This run uses the ASAP7 PDK with modified .lib files. The gates' delay, capacitance and power values were changed, so the results differ from those of the original ASAP7. The other PDK files (.lef, .gds, wire RC) are unchanged.

--- config.mk ---
export PLATFORM = asap7
export DESIGN_NAME = mips_mc_controller
export DESIGN_NICKNAME = d
export VERILOG_FILES = /design/src/rtl/mips_mc_pkg.sv /design/src/rtl/mips_mc_aludec.sv /design/src/rtl/mips_mc_controller.sv
export SDC_FILE = /design/constraint.sdc
export NUM_CORES = 1
export LEC_CHECK = 0
export ABC_AREA = 1
export BUFFER_PORTS_ARGS = -buffer_cell BUFx2_ASAP7_75t_R
export CAP_MARGIN = 20
export CORE_UTILIZATION = 50
export CORNER = WC
export CTS_BUF_LIST = BUFx4_ASAP7_75t_R
export DETAILED_ROUTE_END_ITERATION = 12
export PLACE_DENSITY = 0.86
export SKIP_CTS_REPAIR_TIMING = 1
export SLEW_MARGIN = 20
export SYNTH_ARGS = -nofsm -noshare
export SYNTH_HDL_FRONTEND = slang
export SYNTH_SLANG_ARGS = --single-unit
export TNS_END_PERCENT = 30
export WC_NLDM_LIB_FILES = /design/modified/asap7sc7p5t_AO_RVT_SS_nldm_211120.lib /design/modified/asap7sc7p5t_INVBUF_RVT_SS_nldm_220122.lib /design/modified/asap7sc7p5t_OA_RVT_SS_nldm_211120.lib /design/modified/asap7sc7p5t_SIMPLE_RVT_SS_nldm_211120.lib /design/modified/asap7sc7p5t_SEQ_RVT_SS_nldm_220123.lib
--- constraint.sdc ---
# times in ps, capacitances in fF
create_clock -name clk -period 350 [get_ports clk]
set_clock_uncertainty 15 [all_clocks]
set_input_delay 0 -clock clk [delete_from_list [all_inputs] [get_ports clk]]
set_output_delay 0 -clock clk [all_outputs]
set_load 3 [all_outputs]
--- src/rtl/mips_mc_pkg.sv ---
// Shared encodings for the multicycle MIPS control unit: FSM states, opcodes,
// funct codes, ALU control codes and the internal Moore control bundle.
package mips_mc_pkg;

  localparam logic [3:0] S_FETCH   = 4'd0;
  localparam logic [3:0] S_DECODE  = 4'd1;
  localparam logic [3:0] S_MEMADR  = 4'd2;
  localparam logic [3:0] S_MEMRD   = 4'd3;
  localparam logic [3:0] S_MEMWB   = 4'd4;
  localparam logic [3:0] S_MEMWR   = 4'd5;
  localparam logic [3:0] S_RTYPEEX = 4'd6;
  localparam logic [3:0] S_RTYPEWB = 4'd7;
  localparam logic [3:0] S_BEQEX   = 4'd8;
  localparam logic [3:0] S_ADDIEX  = 4'd9;
  localparam logic [3:0] S_ADDIWB  = 4'd10;
  localparam logic [3:0] S_JEX     = 4'd11;
  localparam logic [3:0] S_HALT    = 4'd12;

  localparam logic [5:0] OP_RTYPE = 6'b000000;
  localparam logic [5:0] OP_LW    = 6'b100011;
  localparam logic [5:0] OP_SW    = 6'b101011;
  localparam logic [5:0] OP_BEQ   = 6'b000100;
  localparam logic [5:0] OP_ADDI  = 6'b001000;
  localparam logic [5:0] OP_J     = 6'b000010;

  localparam logic [5:0] FN_ADD = 6'b100000;
  localparam logic [5:0] FN_SUB = 6'b100010;
  localparam logic [5:0] FN_AND = 6'b100100;
  localparam logic [5:0] FN_OR  = 6'b100101;
  localparam logic [5:0] FN_SLT = 6'b101010;

  localparam logic [2:0] ALU_AND = 3'b000;
  localparam logic [2:0] ALU_OR  = 3'b001;
  localparam logic [2:0] ALU_ADD = 3'b010;
  localparam logic [2:0] ALU_SUB = 3'b110;
  localparam logic [2:0] ALU_SLT = 3'b111;

  localparam logic [1:0] ALUOP_ADD   = 2'b00;
  localparam logic [1:0] ALUOP_SUB   = 2'b01;
  localparam logic [1:0] ALUOP_FUNCT = 2'b10;
  localparam logic [1:0] ALUOP_RSVD  = 2'b11;

  // Moore outputs of one state, before reset gating and the branch term.
  typedef struct packed {
    logic       pcwrite;
    logic       branch;
    logic       iord;
    logic       memwrite;
    logic       irwrite;
    logic       regdst;
    logic       memtoreg;
    logic       regwrite;
    logic       alusrca;
    logic [1:0] alusrcb;
    logic [1:0] pcsrc;
    logic [1:0] aluop;
    logic       halted;
  } ctrl_t;

endpackage

--- src/rtl/mips_mc_aludec.sv ---
// ALU control decode: maps the FSM's aluop class plus the R-type funct field
// onto the 3-bit ALU operation code.
module mips_mc_aludec
  import mips_mc_pkg::*;
(
  input  logic [1:0] aluop,
  input  logic [5:0] funct,
  output logic [2:0] alucontrol
);

  always_comb begin
    alucontrol = ALU_ADD;
    case (aluop)
      ALUOP_SUB: alucontrol = ALU_SUB;
      ALUOP_FUNCT: begin
        case (funct)
          FN_ADD:  alucontrol = ALU_ADD;
          FN_SUB:  alucontrol = ALU_SUB;
          FN_AND:  alucontrol = ALU_AND;
          FN_OR:   alucontrol = ALU_OR;
          FN_SLT:  alucontrol = ALU_SLT;
          default: alucontrol = ALU_ADD;
        endcase
      end
      default: alucontrol = ALU_ADD;
    endcase
  end

endmodule

--- src/rtl/mips_mc_controller.sv ---
// Multicycle MIPS control unit: Moore FSM sequencing the shared datapath and
// unified memory, with combinational ALU decode and branch-qualified PC enable.
module mips_mc_controller
  import mips_mc_pkg::*;
#(
  parameter int TRAP_UNKNOWN = 0
) (
  input  logic       clk,
  input  logic       reset,
  input  logic [5:0] op,
  input  logic [5:0] funct,
  input  logic       zero,
  output logic       pcen,
  output logic       iord,
  output logic       memwrite,
  output logic       irwrite,
  output logic       regdst,
  output logic       memtoreg,
  output logic       regwrite,
  output logic       alusrca,
  output logic [1:0] alusrcb,
  output logic [1:0] pcsrc,
  output logic [2:0] alucontrol,
  output logic [3:0] state,
  output logic       halted
);

  logic [3:0] state_q;
  logic [3:0] state_d;
  ctrl_t      ctrl;

  always_ff @(posedge clk or posedge reset) begin
    if (reset) state_q <= S_FETCH;
    else       state_q <= state_d;
  end

  always_comb begin
    state_d = S_FETCH;
    case (state_q)
      S_FETCH: state_d = S_DECODE;
      S_DECODE: begin
        case (op)
          OP_LW, OP_SW: state_d = S_MEMADR;
          OP_RTYPE:     state_d = S_RTYPEEX;
          OP_BEQ:       state_d = S_BEQEX;
          OP_ADDI:      state_d = S_ADDIEX;
          OP_J:         state_d = S_JEX;
          default:      state_d = (TRAP_UNKNOWN != 0) ? S_HALT : S_FETCH;
        endcase
      end
      S_MEMADR: begin
        case (op)
          OP_LW:   state_d = S_MEMRD;
          OP_SW:   state_d = S_MEMWR;
          default: state_d = S_FETCH;
        endcase
      end
      S_MEMRD:   state_d = S_MEMWB;
      S_RTYPEEX: state_d = S_RTYPEWB;
      S_ADDIEX:  state_d = S_ADDIWB;
      S_HALT:    state_d = S_HALT;
      // Write-back/branch/jump states and the unused codes 13-15 all restart.
      default:   state_d = S_FETCH;
    endcase
  end

  always_comb begin
    ctrl = '0;
    case (state_q)
      S_FETCH: begin
        ctrl.irwrite = 1'b1;
        ctrl.pcwrite = 1'b1;
        ctrl.alusrcb = 2'b01;
      end
      S_DECODE: ctrl.alusrcb = 2'b11;
      S_MEMADR, S_ADDIEX: begin
        ctrl.alusrca = 1'b1;
        ctrl.alusrcb = 2'b10;
      end
      S_MEMRD: ctrl.iord = 1'b1;
      S_MEMWB: begin
        ctrl.memtoreg = 1'b1;
        ctrl.regwrite = 1'b1;
      end
      S_MEMWR: begin
        ctrl.iord     = 1'b1;
        ctrl.memwrite = 1'b1;
      end
      S_RTYPEEX: begin
        ctrl.alusrca = 1'b1;
        ctrl.aluop   = ALUOP_FUNCT;
      end
      S_RTYPEWB: begin
        ctrl.regdst   = 1'b1;
        ctrl.regwrite = 1'b1;
      end
      S_BEQEX: begin
        ctrl.alusrca = 1'b1;
        ctrl.aluop   = ALUOP_SUB;
        ctrl.pcsrc   = 2'b01;
        ctrl.branch  = 1'b1;
      end
      S_ADDIWB: ctrl.regwrite = 1'b1;
      S_JEX: begin
        ctrl.pcsrc   = 2'b10;
        ctrl.pcwrite = 1'b1;
      end
      S_HALT:  ctrl.halted = 1'b1;
      default: ctrl = '0;
    endcase
  end

  mips_mc_aludec u_aludec (
    .aluop      (ctrl.aluop),
    .funct      (funct),
    .alucontrol (alucontrol)
  );

  // Write enables are gated by reset directly so a memory write in flight
  // is cut combinationally, without waiting for a clock edge.
  assign pcen     = ~reset & (ctrl.pcwrite | (ctrl.branch & zero));
  assign irwrite  = ~reset & ctrl.irwrite;
  assign regwrite = ~reset & ctrl.regwrite;
  assign memwrite = ~reset & ctrl.memwrite;

  assign iord     = ctrl.iord;
  assign regdst   = ctrl.regdst;
  assign memtoreg = ctrl.memtoreg;
  assign alusrca  = ctrl.alusrca;
  assign alusrcb  = ctrl.alusrcb;
  assign pcsrc    = ctrl.pcsrc;
  assign halted   = ctrl.halted;
  assign state    = state_q;

endmodule

--- asap7_excerpts/config.mk ---
# Some lines of asap7/config.mk
# A value set with ?= is a default, which the design's own settings replace.
export DONT_USE_CELLS          = *x1p*_ASAP7* *xp*_ASAP7*
export DONT_USE_CELLS          += SDF* ICG*
export PLACE_DENSITY ?= 0.60
export MIN_ROUTING_LAYER       ?= M2
export MIN_CLK_ROUTING_LAYER   ?= M4
export MAX_ROUTING_LAYER       ?= M7
--- asap7_excerpts/tech.lef ---
# Some lines of asap7/lef/asap7_tech_1x_201209.lef
LAYER M1
  TYPE ROUTING ;
  DIRECTION VERTICAL ;
  PITCH 0.036 ;
  WIDTH 0.018 ;
END M1
LAYER M2
  TYPE ROUTING ;
  DIRECTION HORIZONTAL ;
  WIDTH 0.018 ;
  PITCH 0.045 0.036 ;
END M2
LAYER M3
  TYPE ROUTING ;
  DIRECTION VERTICAL ;
  PITCH 0.036 ;
  WIDTH 0.018 ;
END M3
LAYER M4
  TYPE ROUTING ;
  DIRECTION HORIZONTAL ;
  PITCH 0.048 ;
  WIDTH 0.024 ;
END M4
LAYER M5
  TYPE ROUTING ;
  DIRECTION VERTICAL ;
  PITCH 0.048 ;
  WIDTH 0.024 ;
END M5
LAYER M6
  TYPE ROUTING ;
  DIRECTION HORIZONTAL ;
  PITCH 0.064 ;
  WIDTH 0.032 ;
END M6
LAYER M7
  TYPE ROUTING ;
  DIRECTION VERTICAL ;
  PITCH 0.064 ;
  WIDTH 0.032 ;
  TYPE ROUTING ;
  DIRECTION VERTICAL ;
END M7
# Some lines of asap7/lef/asap7sc7p5t_28_R_1x_220121a.lef
SITE asap7sc7p5t
  CLASS CORE ;
  SIZE 0.054 BY 0.270 ;
END asap7sc7p5t
--- asap7_excerpts/setRC.tcl ---
# Some lines of asap7/setRC.tcl
# Resistance in kohm and capacitance in fF, per um of wire. Final timing uses extracted values instead.
set_layer_rc -layer M2 -resistance 4.62311E-02 -capacitance 1.84542E-01
set_layer_rc -layer M3 -resistance 3.63251E-02 -capacitance 1.53955E-01
set_layer_rc -layer M4 -resistance 2.03083E-02 -capacitance 1.89434E-01
set_layer_rc -layer M5 -resistance 1.93005E-02 -capacitance 1.71593E-01
set_layer_rc -layer M6 -resistance 1.18619E-02 -capacitance 1.76146E-01
set_layer_rc -layer M7 -resistance 1.25311E-02 -capacitance 1.47030E-01
set_wire_rc -signal -resistance 3.23151E-02 -capacitance 1.73323E-01
set_wire_rc -clock -resistance 5.13971E-02 -capacitance 1.44549E-01
--- asap7_excerpts/modified/cells.lib ---
/* modified .lib: these are not the original PDK's values */
/* Excerpt of the modified library that the flow read. Cells: for some kinds of gate, the type with
   the most total area after synthesis of run 1. It also covers part of the worst setup path after
   layout of run 1. Some of that path's arcs have their delay table, with only the index points near
   the path's slews and loads. Further tables are examples, with their first few index points only.
   Units and nominal conditions, the same in each file, are given once. Everything else is left out.
   */
/* /design/modified/asap7sc7p5t_AO_RVT_SS_nldm_211120.lib (modified) */
library (asap7sc7p5t_AO_RVT_SS_nldm_211120) {
  delay_model : table_lookup;
  capacitive_load_unit (1,ff);
  leakage_power_unit : "1pW";
  time_unit : "1ps";
  voltage_unit : "1V";
  nom_voltage : 0.63;
  lu_table_template (delay_template_7x7_x1) {
    variable_1 : input_net_transition;
    variable_2 : total_output_net_capacitance;
  }
  cell (AO22x1_ASAP7_75t_R) {
    area : 0.13122;
    leakage_power () {
      value : 1812.14;
    }
    pin (Y) {
      direction : output;
      function : "(A1 * A2) + (B1 * B2)";
      timing () {
        related_pin : "A1";
        timing_sense : positive_unate;
        timing_type : combinational;
        cell_rise (delay_template_7x7_x1) {
          index_1 ("5, 10, 20");
          index_2 ("0.72, 1.44, 2.88");
          values ( \
            "39.8661, 47.2913, 60.3785", \
            "41.6402, 49.0647, 62.1483", \
            "45.0237, 52.4402, 65.532" \
          );
        }
      }
    }
    pin (A1) {
      direction : input;
      capacitance : 0.316148;
      rise_capacitance : 0.316148;
      fall_capacitance : 0.314875;
    }
    pin (A2) {
      direction : input;
      capacitance : 0.346418;
      rise_capacitance : 0.344257;
      fall_capacitance : 0.346418;
    }
    pin (B1) {
      direction : input;
      capacitance : 0.336527;
      rise_capacitance : 0.336527;
      fall_capacitance : 0.332174;
    }
    pin (B2) {
      direction : input;
      capacitance : 0.359797;
      rise_capacitance : 0.359797;
      fall_capacitance : 0.35963;
    }
  }
}
/* /design/modified/asap7sc7p5t_INVBUF_RVT_SS_nldm_220122.lib (modified) */
library (asap7sc7p5t_INVBUF_RVT_SS_nldm_211120) {
  lu_table_template (delay_template_7x7_x1) {
    variable_1 : input_net_transition;
    variable_2 : total_output_net_capacitance;
  }
  power_lut_template (power_template_7x7_x1) {
    variable_1 : input_transition_time;
    variable_2 : total_output_net_capacitance;
  }
  cell (BUFx3_ASAP7_75t_R) {
    area : 0.08748;
    pin (Y) {
      direction : output;
      function : "A";
      timing () {
        related_pin : "A";
        timing_sense : positive_unate;
        timing_type : combinational;
        cell_fall (delay_template_7x7_x1) {
          index_1 ("10, 20, 40, 80");
          index_2 ("2.88, 5.76");
          values ( \
            "35.7822, 42.5506", \
            "40.1716, 46.9565", \
            "48.484, 55.2944", \
            "61.5847, 68.6934" \
          );
        }
      }
    }
    pin (A) {
      direction : input;
      capacitance : 0.464289;
      rise_capacitance : 0.464248;
      fall_capacitance : 0.464289;
    }
  }
  cell (INVx1_ASAP7_75t_R) {
    area : 0.04374;
    leakage_power () {
      value : 565.726;
    }
    pin (Y) {
      direction : output;
      function : "!A";
      timing () {
        related_pin : "A";
        timing_sense : negative_unate;
        timing_type : combinational;
        cell_rise (delay_template_7x7_x1) {
          index_1 ("5, 10");
          index_2 ("0.72, 1.44, 2.88");
          values ( \
            "7.2533, 10.675, 17.4315", \
            "8.54502, 11.9903, 18.7545" \
          );
        }
      }
      internal_power () {
        related_pin : "A";
        rise_power (power_template_7x7_x1) {
          index_1 ("5, 10");
          index_2 ("0.72, 1.44, 2.88");
          values ( \
            "0.0767027, 0.0778868, 0.0787286", \
            "0.0745101, 0.0761978, 0.0771901" \
          );
        }
      }
    }
    pin (A) {
      direction : input;
      capacitance : 0.61928;
      rise_capacitance : 0.61928;
      fall_capacitance : 0.61858;
    }
  }
}
/* /design/modified/asap7sc7p5t_OA_RVT_SS_nldm_211120.lib (modified) */
library (asap7sc7p5t_OA_RVT_SS_nldm_211120) {
  lu_table_template (delay_template_7x7_x1) {
    variable_1 : input_net_transition;
    variable_2 : total_output_net_capacitance;
  }
  cell (OAI21x1_ASAP7_75t_R) {
    area : 0.11664;
    leakage_power () {
      value : 1050.07;
    }
    pin (Y) {
      direction : output;
      function : "(!A1 * !A2) + (!B)";
      timing () {
        related_pin : "A1";
        timing_sense : negative_unate;
        timing_type : combinational;
        cell_rise (delay_template_7x7_x1) {
          index_1 ("5, 10");
          index_2 ("0.72, 1.44, 2.88");
          values ( \
            "15.5655, 20.3819, 29.867", \
            "17.0186, 21.8122, 31.3655" \
          );
        }
      }
    }
    pin (A1) {
      direction : input;
      capacitance : 0.832874;
      rise_capacitance : 0.832874;
      fall_capacitance : 0.824969;
    }
    pin (A2) {
      direction : input;
      capacitance : 0.708237;
      rise_capacitance : 0.708237;
      fall_capacitance : 0.706724;
    }
    pin (B) {
      direction : input;
      capacitance : 0.945724;
      rise_capacitance : 0.944978;
      fall_capacitance : 0.945724;
    }
  }
}
/* /design/modified/asap7sc7p5t_SIMPLE_RVT_SS_nldm_211120.lib (modified) */
library (asap7sc7p5t_SIMPLE_RVT_SS_nldm_211120) {
  lu_table_template (delay_template_7x7_x1) {
    variable_1 : input_net_transition;
    variable_2 : total_output_net_capacitance;
  }
  power_lut_template (power_template_7x7_x1) {
    variable_1 : input_transition_time;
    variable_2 : total_output_net_capacitance;
  }
  cell (AND2x2_ASAP7_75t_R) {
    area : 0.08748;
    pin (Y) {
      direction : output;
      function : "(A * B)";
      timing () {
        related_pin : "A";
        timing_sense : positive_unate;
        timing_type : combinational;
        cell_fall (delay_template_7x7_x1) {
          index_1 ("40, 80");
          index_2 ("1.44, 2.88, 5.76");
          values ( \
            "32.1567, 35.7544, 41.8727", \
            "41.3746, 45.1507, 51.398" \
          );
        }
      }
    }
    pin (A) {
      direction : input;
      capacitance : 0.416171;
      rise_capacitance : 0.416171;
      fall_capacitance : 0.406553;
    }
    pin (B) {
      direction : input;
      capacitance : 0.456061;
      rise_capacitance : 0.455596;
      fall_capacitance : 0.456061;
    }
  }
  cell (AND2x4_ASAP7_75t_R) {
    area : 0.1458;
    pin (Y) {
      direction : output;
      function : "(A * B)";
      timing () {
        related_pin : "A";
        timing_sense : positive_unate;
        timing_type : combinational;
        cell_fall (delay_template_7x7_x1) {
          index_1 ("10, 20, 40, 80");
          index_2 ("2.88, 5.76, 11.52");
          values ( \
            "23.0028, 26.5558, 32.586", \
            "25.7005, 29.2449, 35.2791", \
            "31.2862, 34.7999, 40.8169", \
            "40.2296, 43.9373, 50.1345" \
          );
        }
      }
    }
    pin (A) {
      direction : input;
      capacitance : 0.886116;
      rise_capacitance : 0.886116;
      fall_capacitance : 0.867937;
    }
    pin (B) {
      direction : input;
      capacitance : 0.850832;
      rise_capacitance : 0.850331;
      fall_capacitance : 0.850832;
    }
  }
  cell (AND3x1_ASAP7_75t_R) {
    area : 0.08748;
    leakage_power () {
      value : 919.758;
    }
    pin (Y) {
      direction : output;
      function : "(A * B * C)";
      internal_power () {
        related_pin : "C";
        rise_power (power_template_7x7_x1) {
          index_1 ("5, 10, 20");
          index_2 ("0.72, 1.44");
          values ( \
            "0.0411932, 0.042724", \
            "0.0402101, 0.0417069", \
            "0.0388407, 0.0402427" \
          );
        }
      }
    }
    pin (A) {
      direction : input;
      capacitance : 0.510261;
      rise_capacitance : 0.508753;
      fall_capacitance : 0.510261;
    }
    pin (B) {
      direction : input;
      capacitance : 0.475354;
      rise_capacitance : 0.475354;
      fall_capacitance : 0.466845;
    }
    pin (C) {
      direction : input;
      capacitance : 0.474619;
      rise_capacitance : 0.474619;
      fall_capacitance : 0.464466;
    }
  }
  cell (NAND2x1_ASAP7_75t_R) {
    area : 0.08748;
    leakage_power () {
      value : 622.139;
    }
    pin (Y) {
      direction : output;
      function : "(!A) + (!B)";
      timing () {
        related_pin : "A";
        timing_sense : negative_unate;
        timing_type : combinational;
        cell_rise (delay_template_7x7_x1) {
          index_1 ("5, 10, 20");
          index_2 ("0.72, 1.44");
          values ( \
            "19.6251, 25.8479", \
            "21.7807, 28.057", \
            "26.4189, 32.657" \
          );
        }
      }
    }
    pin (A) {
      direction : input;
      capacitance : 0.804662;
      rise_capacitance : 0.804662;
      fall_capacitance : 0.776405;
    }
    pin (B) {
      direction : input;
      capacitance : 0.804266;
      rise_capacitance : 0.804186;
      fall_capacitance : 0.804266;
    }
  }
  cell (NOR2x1_ASAP7_75t_R) {
    area : 0.08748;
    leakage_power () {
      value : 1528.36;
    }
    pin (Y) {
      direction : output;
      function : "(!A * !B)";
      timing () {
        related_pin : "A";
        timing_sense : negative_unate;
        timing_type : combinational;
        cell_rise (delay_template_7x7_x1) {
          index_1 ("5, 10, 20");
          index_2 ("0.72, 1.44, 2.88");
          values ( \
            "17.0125, 22.6857, 33.9081", \
            "19.0037, 24.7189, 35.9874", \
            "22.4507, 28.2086, 39.5457" \
          );
        }
      }
    }
    pin (A) {
      direction : input;
      capacitance : 0.846185;
      rise_capacitance : 0.821783;
      fall_capacitance : 0.846185;
    }
    pin (B) {
      direction : input;
      capacitance : 0.860089;
      rise_capacitance : 0.860089;
      fall_capacitance : 0.858538;
    }
  }
  cell (OR2x2_ASAP7_75t_R) {
    area : 0.08748;
    leakage_power () {
      value : 1856.11;
    }
    pin (Y) {
      direction : output;
      function : "(A) + (B)";
    }
    pin (A) {
      direction : input;
      capacitance : 0.525068;
      rise_capacitance : 0.515754;
      fall_capacitance : 0.525068;
    }
    pin (B) {
      direction : input;
      capacitance : 0.540371;
      rise_capacitance : 0.540371;
      fall_capacitance : 0.539255;
    }
  }
  cell (OR4x1_ASAP7_75t_R) {
    area : 0.10206;
    pin (Y) {
      direction : output;
      function : "(A) + (B) + (C) + (D)";
      timing () {
        related_pin : "C";
        timing_sense : positive_unate;
        timing_type : combinational;
        cell_fall (delay_template_7x7_x1) {
          index_1 ("5, 10, 20");
          index_2 ("0.72, 1.44, 2.88");
          values ( \
            "49.1308, 54.6975, 63.5952", \
            "50.0119, 55.5684, 64.4522", \
            "51.6565, 57.2067, 66.0934" \
          );
        }
      }
    }
    pin (A) {
      direction : input;
      capacitance : 0.614927;
      rise_capacitance : 0.614927;
      fall_capacitance : 0.611799;
    }
    pin (B) {
      direction : input;
      capacitance : 0.565967;
      rise_capacitance : 0.558864;
      fall_capacitance : 0.565967;
    }
    pin (C) {
      direction : input;
      capacitance : 0.561497;
      rise_capacitance : 0.552721;
      fall_capacitance : 0.561497;
    }
    pin (D) {
      direction : input;
      capacitance : 0.58269;
      rise_capacitance : 0.571973;
      fall_capacitance : 0.58269;
    }
  }
  cell (TIEHIx1_ASAP7_75t_R) {
    area : 0.04374;
    leakage_power () {
      value : 1.12852;
    }
    pin (H) {
      direction : output;
      function : "1";
    }
  }
}
/* /design/modified/asap7sc7p5t_SEQ_RVT_SS_nldm_220123.lib (modified) */
library (asap7sc7p5t_SEQ_RVT_SS_nldm_220123) {
  lu_table_template (delay_template_7x7) {
    variable_1 : input_net_transition;
    variable_2 : total_output_net_capacitance;
  }
  power_lut_template (passive_power_template_7x1) {
    variable_1 : input_transition_time;
  }
  cell (DFFASRHQNx1_ASAP7_75t_R) {
    area : 0.37908;
    leakage_power () {
      value : 3924.3;
    }
    pin (QN) {
      direction : output;
      function : "IQN";
      timing () {
        related_pin : "CLK";
        timing_sense : non_unate;
        timing_type : rising_edge;
        cell_fall (delay_template_7x7) {
          index_1 ("5, 10, 20");
          index_2 ("1.44, 2.88, 5.76");
          values ( \
            "82.5225, 95.5825, 114.488", \
            "84.2275, 97.29, 116.183", \
            "87.6113, 100.678, 119.58" \
          );
        }
      }
    }
    pin (CLK) {
      direction : input;
      capacitance : 0.468701;
      rise_capacitance : 0.468701;
      fall_capacitance : 0.468068;
      internal_power () {
        when : "(!D * !RESETN * !SETN * !QN)";
        rise_power (passive_power_template_7x1) {
          index_1 ("5, 10");
          values ( \
            "0.120993, 0.120097" \
          );
        }
      }
    }
    pin (D) {
      direction : input;
      capacitance : 0.570036;
      rise_capacitance : 0.570036;
      fall_capacitance : 0.563428;
    }
    pin (RESETN) {
      direction : input;
      capacitance : 0.760347;
      rise_capacitance : 0.760347;
      fall_capacitance : 0.757151;
    }
    pin (SETN) {
      direction : input;
      capacitance : 1.10852;
      rise_capacitance : 1.10852;
      fall_capacitance : 1.10797;
    }
    ff (IQN,IQNN) {
      clear : "!SETN";
      clocked_on : "CLK";
      next_state : "!D";
      preset : "!RESETN";
    }
  }
}
The following results are with the modified .lib, not the original.
## Cells and area after synthesis of run 1, for the excerpt's cell types

Instances and area:

| library cell | number | area of all instances (µm²) |
|---|---|---|
| DFFASRHQNx1 | 4 | 1.516 |
| AND3x1 | 17 | 1.487 |
| AND2x4 | 9 | 1.312 |
| AND2x2 | 14 | 1.225 |
| INVx1 | 21 | 0.919 |
| OAI21x1 | 7 | 0.816 |
| NOR2x1 | 9 | 0.787 |
| NAND2x1 | 5 | 0.437 |
| OR2x2 | 4 | 0.350 |
| AO22x1 | 1 | 0.131 |
| OR4x1 | 1 | 0.102 |
| TIEHIx1 | 1 | 0.044 |
| other types (7) | 9 | 1.050 |
| all cells | 102 | 10.177 |

## Cell delays on the worst setup path of the routed design of run 1

Loads are pin plus wire capacitance. Wire resistance can move a delay away from a plain table lookup.

- Kind: reg-to-output
- Clock arrival at the launching flip-flop: 74.9 ps

Arcs:

| library cell | pins | edge in and out | input wire delay (ps) | slew at the input (ps) | fanout | output load (fF) | arc delay (ps) |
|---|---|---|---|---|---|---|---|
| DFFASRHQNx1 | CLK -> QN | rise -> fall | 0.0 | 17.8 | 5 | 4.92 | 113.1 |
| AND2x2 | A -> Y | fall -> fall | 0.4 | 76.4 | 5 | 3.69 | 46.0 |
| AND2x4 | A -> Y | fall -> fall | 0.2 | 21.7 | 4 | 4.77 | 28.4 |
| OR4x1 | C -> Y | fall -> fall | 0.1 | 15.5 | 1 | 0.86 | 52.0 |
| BUFx3 | A -> Y | fall -> fall | 0.1 | 20.7 | 1 | 3.62 | 41.9 |

- Arrival: 357.8 ps
- Required time: 335.0 ps
- Path slack: -22.8 ps

The following results are with the modified .lib, not the original.
==> impl_metrics.tcl, run 1 <==
set metrics [dict create \
    fin_worst_hold_slack_ps -1.92 \
    m4_usage_pct 1.10 \
    crit_arrival_ps 358 \
    crit_required_ps 335 \
    largest_reg_flops 4 \
    synth_compound_area_share_pct 11.3 \
    syn_area_per_cell_um2 0.0998 \
    ir_worst_vdd_mv 2.30 \
    synthSimpleGateAreaFrac_pct 61.9 \
    drt_pre_antenna_iters 3 \
    critical_path.endpoint_type "output pin" \
    grt.overflow.total 0 \
    numCtsBuffers 3 \
    drtIter0Drc 7 \
    place_worst_setup_slack_ps 55.6 \
    ant_nets 0 \
    cts_sinks 4 \
    fp.dieH_um 6.51 \
    synth_comb_area_leader "simple AND/OR/NAND/NOR gates" \
    worstPathMaxFanout 5 \
    hpwlAfterDp_um 194 \
    final.fill_count 118 \
    grt_pass1_vias 983 \
    clock_path_buffers 2 \
    gr-max-usage-layer "M3" \
    initial_core_util_pct 52.6 \
    die_area_um2 42.4 \
    cts_tree "built" \
    clk_pin_slew_ps 18 \
    critPathKind "flop to output pin" \
    syn_inst 102 \
    hold_viol_final 2 \
    routedWlPerCell_um 1.27 \
    grt_pass1_wl_um 381 \
    synthAdderAreaFrac_pct 0 \
    worst_slack_ps -22.8 \
    violations "negative hold slack, negative setup slack" \
    outcome "finished, violations left" \
    p_total_uw 79.0 \
    clock_latency_ps 75 \
    regArea_um2 1.52 \
    use_m2_pct 12.4 \
    grt_max_degree 8 \
    yosys.cell_types.count 19 \
    setup-violations-final 6 \
    netlist_area_um2 10.2 \
    final_max_slew_viol_count 0 \
    max_slew_margin_pct 72.5 \
    grt_usage_pct 6.79 \
    multi_input_area_um2 7.74 \
    via_per_inst 5.27 \
    core-area_um2 19.4 \
    finalWeightedCongestion 0.488 \
    area.growth.synth_to_final_pct 45.0 \
    num_io_pins 35 \
    fmax_mhz 2680 \
    drt_wl_total_um 224 \
    rows 16 \
    yosys_warnings 1 \
    maxCapViolCount 0 \
    hp-class "input pin to flop" \
    htreeDepth 1 \
    powerDensity_nw_per_um2 5360 \
    diodes 0 \
    leakage_nw 173 \
    synth-xor-area-share_pct 0 \
    io_buffers 34 \
    ys_ff_latch 4 \
    rsz0062_at_grt "yes" \
    start_kind "flop" \
    worst_slew_pin_slew_ps 88.1 \
    m3_usage_pct 16.5 \
    fin_crit_ps 373 \
    final_nets 161 \
    cts_root_buffer "BUFx4" \
    fin_crit_sh_pct 107 \
    die_w_um 6.51 \
    synth_seq_area_share_pct 14.9 \
    dr_total_vias 928 \
    final_layout_size_suffix_gt1_share_pct 51.4 \
    drc 0 \
]
routing by layer:
metal	up-vias	wire length (µm)	part of all wire, %
M1	391	-	-
M2	476	73	33
M3	45	127	57
M4	16	15	6.7
M5	0	8	3.6
M6	0	0	0
M7	-	0	0
stage by stage:
stage / hold WS (ps) / setup TNS [ps] / cell area, µm² / cells / util [%]
global placement: 11.8 / 0 / 13.7 / 171 / 70.9
finish: -1.92 / -62.9 / 14.8 / 176 / 76.2
CTS: -66.6 / -95.9 / 14.0 / 174 / 72.4
global route: 1.64 / -121 / 14.8 / 176 / 76.2
detailed placement: 13.3 / 0 / 13.7 / 171 / 70.9
floorplan: -26.4 / 0 / 10.3 / 105 / -
report_power, final:
part / leakage [nW] / switching [mW] / internal, mW
registers: 7.83 / 0.00461 / 0.00638
clock network: 4.06 / 0.00373 / 0.00630
logic: 161 / 0.0361 / 0.0218
total: 173 / 0.0444 / 0.0344
worst paths after layout:
| path | depth (start not counted) | end | slack (ps) | start |
|---|---|---|---|---|
| worst max-delay path | 4 | alusrca | -23 | state[1] |
| worst min-delay path | 6 | state[1] | -2 | op[0] |
| worst max register to register | 6 | state[0] | 53 | state[2] |
| worst min register to register | 6 | state[1] | 169 | state[0] |
| max in group asynchronous | 4 | state[2] | 296 | reset |
| min in group asynchronous | 4 | state[0] | 2 | reset |
cell usage after synthesis, drive strengths merged:
library cell,n,share of area [%]
AND2,23,25
OR4,1,1.0
AOI21,1,1.1
AND3,17,15
NAND2,5,4.3
NOR2,10,9.2
DFFASRHQN,4,15
AO21,1,0.86
INV,25,11
OAI21,7,8.0
NOR3,1,1.6
NAND3,1,2.9
AO22,1,1.3
OR2,4,3.4
TIEHI,1,0.43
critical path: stages (launching register included):
cell         delay [ps]
DFFASRHQNx1         113
AND2x2               46
AND2x4               28
OR4x1                52
BUFx3                42
cells by family (layout without fill, tap and decap cells):
kind of cell	count (synthesis)	in the layout
other	1	4
AO/OA/AOI/OAI	10	10
AND/OR/NAND/NOR	62	62
flip-flops	4	4
buffers and inverters	25	64
placed cells by master (no fill, tap or decap):
cell type	synthesis	final
BUFx3	0	5
AO22x1	1	1
AND2x2	14	11
BUFx4	0	3
AND2x4	9	12
NOR2x2	1	3
AOI21x1	1	1
INVx3	1	1
DFFASRHQNx1	4	4
BUFx2	0	28
INVx2	3	3
NOR3x1	1	1
AO21x1	1	1
NAND2x1	5	5
NOR2x1	9	7
NAND3x2	1	1
BUFx6f	0	3
TIEHIx1	1	4
OAI21x1	7	7
OR2x2	4	4
AND3x1	17	17
OR4x1	1	1
INVx1	21	21
layout make-up:
class	instances	share of cell area, %
multi-input combinational	72	52.5
timing repair buffer	36	19.8
sequential	4	10.3
inverter	25	7.91
tap	32	6.32
clock buffer	3	2.08
tie	4	1.19
Power figures use the tool's default switching activity.
==> inputs of run 2 (changes only) <==
--- a/config.mk
+++ b/config.mk
@@ -8,6 +8,7 @@
 export ABC_AREA = 1
 export BUFFER_PORTS_ARGS = -buffer_cell BUFx2_ASAP7_75t_R
 export CAP_MARGIN = 20
+export CORE_MARGIN = 2
 export CORE_UTILIZATION = 50
 export CORNER = WC
 export CTS_BUF_LIST = BUFx4_ASAP7_75t_R
The following results are with the modified .lib, not the original.
==> run 2 against run 1 <==
  * The run still ends with negative hold slack, negative setup slack unresolved
  * Critical path depth is 2 higher
  * Non-clock buffer count is 1 higher
  * Die area is 71% higher
  * Via count is 3.0% lower
  * Routed wire length is 12% higher
  * Flip-flop and latch count stayed put
  * Critical endpoint is now pcen
  * Largest power group unchanged
  * Highest routed layer unchanged
==> impl_metrics.tcl, run 2 (synthesis gave the netlist of run 1 again) <==
set metrics [dict create \
    largest_reg_flops 4 \
    drt_wl_total_um 251 \
    io_buffers 34 \
    numCtsBuffers 3 \
    final_core_util_pct 78.1 \
    fin_setup_tns_ps -53.4 \
    crit_arrival_ps 353 \
    ant_nets 0 \
    fin_worst_hold_slack_ps -2.53 \
    worst_slack_ps -18.2 \
    hp-class "input pin to flop" \
    grt_pass1_wl_um 387 \
    rows 16 \
    final_layout_size_suffix_gt1_share_pct 51.7 \
    powerDensity_nw_per_um2 5350 \
    critical_path.endpoint_type "output pin" \
    core-area_um2 19.1 \
    wl_m3_um 121 \
    wl_m2_um 89 \
    area.growth.synth_to_final_pct 46.8 \
    grt.overflow.total 0 \
    max_slew_margin_pct 72.7 \
    clock_path_buffers 2 \
    p_total_uw 79.9 \
    die_w_um 8.51 \
    drt_pre_antenna_iters 2 \
    placed_area_um2 13.7 \
    dp.cells 171 \
    final_cells 177 \
    routedWlPerCell_um 1.42 \
    grt_pass1_vias 906 \
    cts_sinks 4 \
    hold_viol_final 2 \
    grt_usage_pct 4.21 \
    maxCapViolCount 0 \
    fp.dieH_um 8.51 \
    clk_pin_slew_ps 18 \
    htreeDepth 1 \
    initial_core_util_pct 53.2 \
    fin_crit_ps 368 \
    route.m4.wl_um 23 \
    crit_required_ps 335 \
    cts_root_buffer "BUFx4" \
    start_kind "flop" \
    fin_area_um2 14.9 \
    setup-violations-final 5 \
    critPathKind "flop to output pin" \
    rsz0062_at_grt "yes" \
    ir_worst_vdd_mv 2.13 \
    worstPathMaxFanout 5 \
    multi_input_area_um2 7.74 \
    final_max_slew_viol_count 0 \
    hpwlAfterDp_um 224 \
    drc 0 \
    fmax_mhz 2720 \
    final.fill_count 95 \
    via_per_inst 5.08 \
    grt_max_degree 8 \
    cts_tree "built" \
    final_nets 162 \
    finalWeightedCongestion 0.522 \
    fin_crit_sh_pct 105 \
    final_common_cell "BUFx2" \
    num_io_pins 35 \
    clock_latency_ps 75 \
    drtIter0Drc 7 \
    diodes 0 \
    worst_slew_pin_slew_ps 87.5 \
    die_area_um2 72.4 \
    regArea_um2 1.52 \
    leakage_nw 179 \
    dr_total_vias 900 \
    place_worst_setup_slack_ps 54.4 \
    outcome "finished, violations left" \
    most-common-layout-cells "29 x BUFx2, 21 x INVx1, 17 x AND3x1" \
    violations "negative hold slack, negative setup slack" \
]
==> run 2: path summary, 6_finish.rpt <==
| path | from | end | slack, ps | depth (start not counted) |
|---|---|---|---|---|
| max in group asynchronous | reset | state[2] | 297 | 4 |
| max reg2reg | state[2] | state[0] | 55 | 6 |
| max | state[1] | pcen | -18 | 6 |
| min reg2reg | state[0] | state[3] | 167 | 6 |
| min | op[2] | state[1] | -3 | 6 |
| min in group asynchronous | reset | state[1] | 2 | 4 |
==> run 2: final cells by class <==
type                            instances  share of cell area [%]
Inverter                               25                    7.80
Tap cell                               32                    6.24
Tie cell                                4                    1.17
Clock buffer                            3                    2.05
Sequential cell                         4                    10.1
Timing Repair Buffer                   37                    20.8
Multi-Input combinational cell         72                    51.8
==> run 2: metal layers <==
layer  vias up  global-route usage (%)  share of wire, %
M7           -                       0                 0
M6           0                       0                 0
M5           0                    2.08               6.8
M4          17                    1.06               9.2
M3          43                    9.40                48
M2         447                    7.75                35
M1         393                       -                 -
==> run 2: worst max-delay path: stages (launching register included) <==
cell and delay [ps]:
DFFASRHQNx1 108, NOR2x2 47, AND2x2 32, OR2x2 30
OAI21x1 17, INVx1 11, BUFx6f 32
==> run 2: report_power, final <==
| part | switching, mW | internal (mW) |
|---|---|---|
| Clock | 0.00370 | 0.00630 |
| Sequential | 0.00458 | 0.00638 |
| Combinational | 0.0360 | 0.0228 |
| Total | 0.0443 | 0.0355 |
==> inputs of run 3 (changes only) <==
--- a/config.mk
+++ b/config.mk
@@ -5,7 +5,7 @@
 export SDC_FILE = /design/constraint.sdc
 export NUM_CORES = 1
 export LEC_CHECK = 0
-export ABC_AREA = 1
+export ABC_AREA = 0
 export BUFFER_PORTS_ARGS = -buffer_cell BUFx2_ASAP7_75t_R
 export CAP_MARGIN = 20
 export CORE_MARGIN = 2
The following results are with the modified .lib, not the original.
==> run 3 against run 2 <==
  * The run still ends with negative hold slack, negative setup slack unresolved
  * Combinational power grew 24%
  * Cell count fell by 1.1%
  * Non-clock buffer count rose by 23
  * Final area grew 11%
  * Core utilization up 8.6 points
  * Synthesized cell count fell by 13%
  * Highest routed layer unchanged
==> impl_metrics.tcl, run 3 <==
set metrics [dict create \
    finalWeightedCongestion 0.518 \
    initial_core_util_pct 53.4 \
    yosys.cell_types.count 30 \
    io_buffers 34 \
    violations "negative hold slack, negative setup slack" \
    yosys.area.top_type_share_pct 14.9 \
    ys_top_cells_by_count "11 x AND3x1, 11 x INVx1, 6 x OR3x1, 5 x AND2x2, 5 x NOR2x1" \
    final_layout_size_suffix_gt1_share_pct 59.4 \
    worstPathMaxFanout 5 \
    cts_tree "built" \
    die_w_um 8.52 \
    ant_nets 0 \
    regArea_um2 1.52 \
    fin_crit_sh_pct 119 \
    maxCapViolCount 0 \
    worst_slew_pin_slew_ps 73.5 \
    netlist_area_um2 10.2 \
    area.growth.synth_to_final_pct 62.6 \
    grt.overflow.total 0 \
    drc 0 \
    fin_crit_ps 415 \
    syn_area_per_cell_um2 0.115 \
    cts_sinks 4 \
    critical_path.endpoint_type "output pin" \
    most-common-layout-cells "32 x BUFx2, 24 x BUFx6f, 11 x INVx1" \
    start_kind "flop" \
    die_area_um2 72.5 \
    grt_pass1_vias 937 \
    final_cells 175 \
    synth_seq_area_share_pct 14.9 \
    crit_arrival_ps 400 \
    num_io_pins 35 \
    htreeDepth 1 \
    cts_root_buffer "BUFx4" \
    dp.cells 157 \
    outcome "finished, violations left" \
    hp-class "input pin to flop" \
    routedWlPerCell_um 1.86 \
    via_per_inst 6.12 \
    dr_total_vias 1071 \
    drt_pre_antenna_iters 2 \
    max_slew_margin_pct 77.0 \
    grt_pass1_wl_um 426 \
    async_flop_share_pct 100 \
    ys.flop_type "DFFASRHQNx1" \
    clock_latency_ps 77 \
    drt_wl_total_um 325 \
    leakage_nw 244 \
    largest_reg_flops 4 \
    rsz0062_at_grt "yes" \
    grt_usage_pct 4.72 \
    multi_input_area_um2 6.47 \
    final_max_slew_viol_count 0 \
    setup-violations-final 16 \
    drtIter0Drc 11 \
    numCtsBuffers 3 \
    fp.dieH_um 8.52 \
    final_common_cell "BUFx2" \
    clk_pin_slew_ps 19 \
    rows 16 \
    final_nets 160 \
    yosysTopAreaCell "DFFASRHQNx1" \
    final.fill_count 77 \
    hold_viol_final 1 \
    p_total_uw 92.6 \
    fin_worst_hold_slack_ps -0.350 \
    synthTopCellsByArea "DFFASRHQNx1 15%, AND3x1 9.4%, BUFx12f 7.7%, OR3x1 5.1%, INVx1 4.7%" \
    core-area_um2 19.1 \
    yosys_warnings 1 \
    hpwlAfterDp_um 243 \
    crit_required_ps 335 \
    syn_inst 89 \
    fmax_mhz 2410 \
    fin_setup_tns_ps -520 \
    ys_ff_latch 4 \
    final_core_util_pct 86.7 \
    critPathKind "flop to output pin" \
    ir_worst_vdd_mv 2.67 \
    powerDensity_nw_per_um2 5580 \
    worst_slack_ps -64.9 \
    grt_max_degree 15 \
    clock_path_buffers 2 \
    diodes 0 \
]
run 3: cells by family (layout without fill, tap and decap cells):
logic type             count (synthesis)  after routing  share of synthesized area [%]
AND/OR/NAND/NOR                       41             41                           39.6
buffers and inverters                 25             76                           22.6
AO/OA/AOI/OAI                         15             15                           17.9
flip-flops                             4              4                           14.9
XOR/XNOR                               3              3                           4.71
other                                  1              4                          0.429
run 3: final timing paths:
| kind | startpoint | cells after the start | slack (ps) | endpoint |
|---|---|---|---|---|
| setup reg to reg | state[1] | 5 | -23 | state[1] |
| setup / recovery | state[1] | 6 | -65 | alucontrol[2] |
| hold / removal | op[5] | 5 | -0.3 | state[3] |
| min in group asynchronous | reset | 5 | 30 | state[2] |
| max in group asynchronous | reset | 5 | 271 | state[0] |
| hold reg to reg | state[3] | 3 | 126 | state[3] |
run 3: final cells by class:
class | instances | area share (%)
inverters | 13 | 3.95
tie cells | 4 | 1.05
well taps | 32 | 5.62
repair buffers | 60 | 39.4
clock buffers | 3 | 1.85
multi-input cells | 59 | 39.0
flip-flops and latches | 4 | 9.14
run 3: metal layers:
layer / up-vias / GRT usage, % / wire, µm
M4: 22 / 1.76 / 32
M7: - / 0 / 0
M6: 0 / 0 / 0
M1: 409 / - / -
M5: 0 / 3.09 / 26
M3: 83 / 10.0 / 160
M2: 557 / 8.05 / 104
run 3: critical path: stages (launching register included):
cell and delay (ps):
DFFASRHQNx1 107, BUFx6f 54, NOR2x2 19, AND3x1 32, AND3x2 36, AO21x1 37, BUFx3 38
run 3: stage by stage:
step,worst slack (ps),instance area (µm²)
2_1_floorplan,13.2,10.3
3_3_place_gp,5.08,13.6
3_5_place_dp,0.0615,13.6
4_1_cts,-84.0,14.0
5_1_grt,-75.2,16.6
6_report,-64.9,16.6
run 3: report_power, final:
group          total [mW]  switching (mW)  internal [mW]  leakage, nW
Clock              0.0106         0.00432        0.00630         4.06
Combinational      0.0731          0.0428         0.0300          233
Sequential        0.00890         0.00250        0.00639         7.84
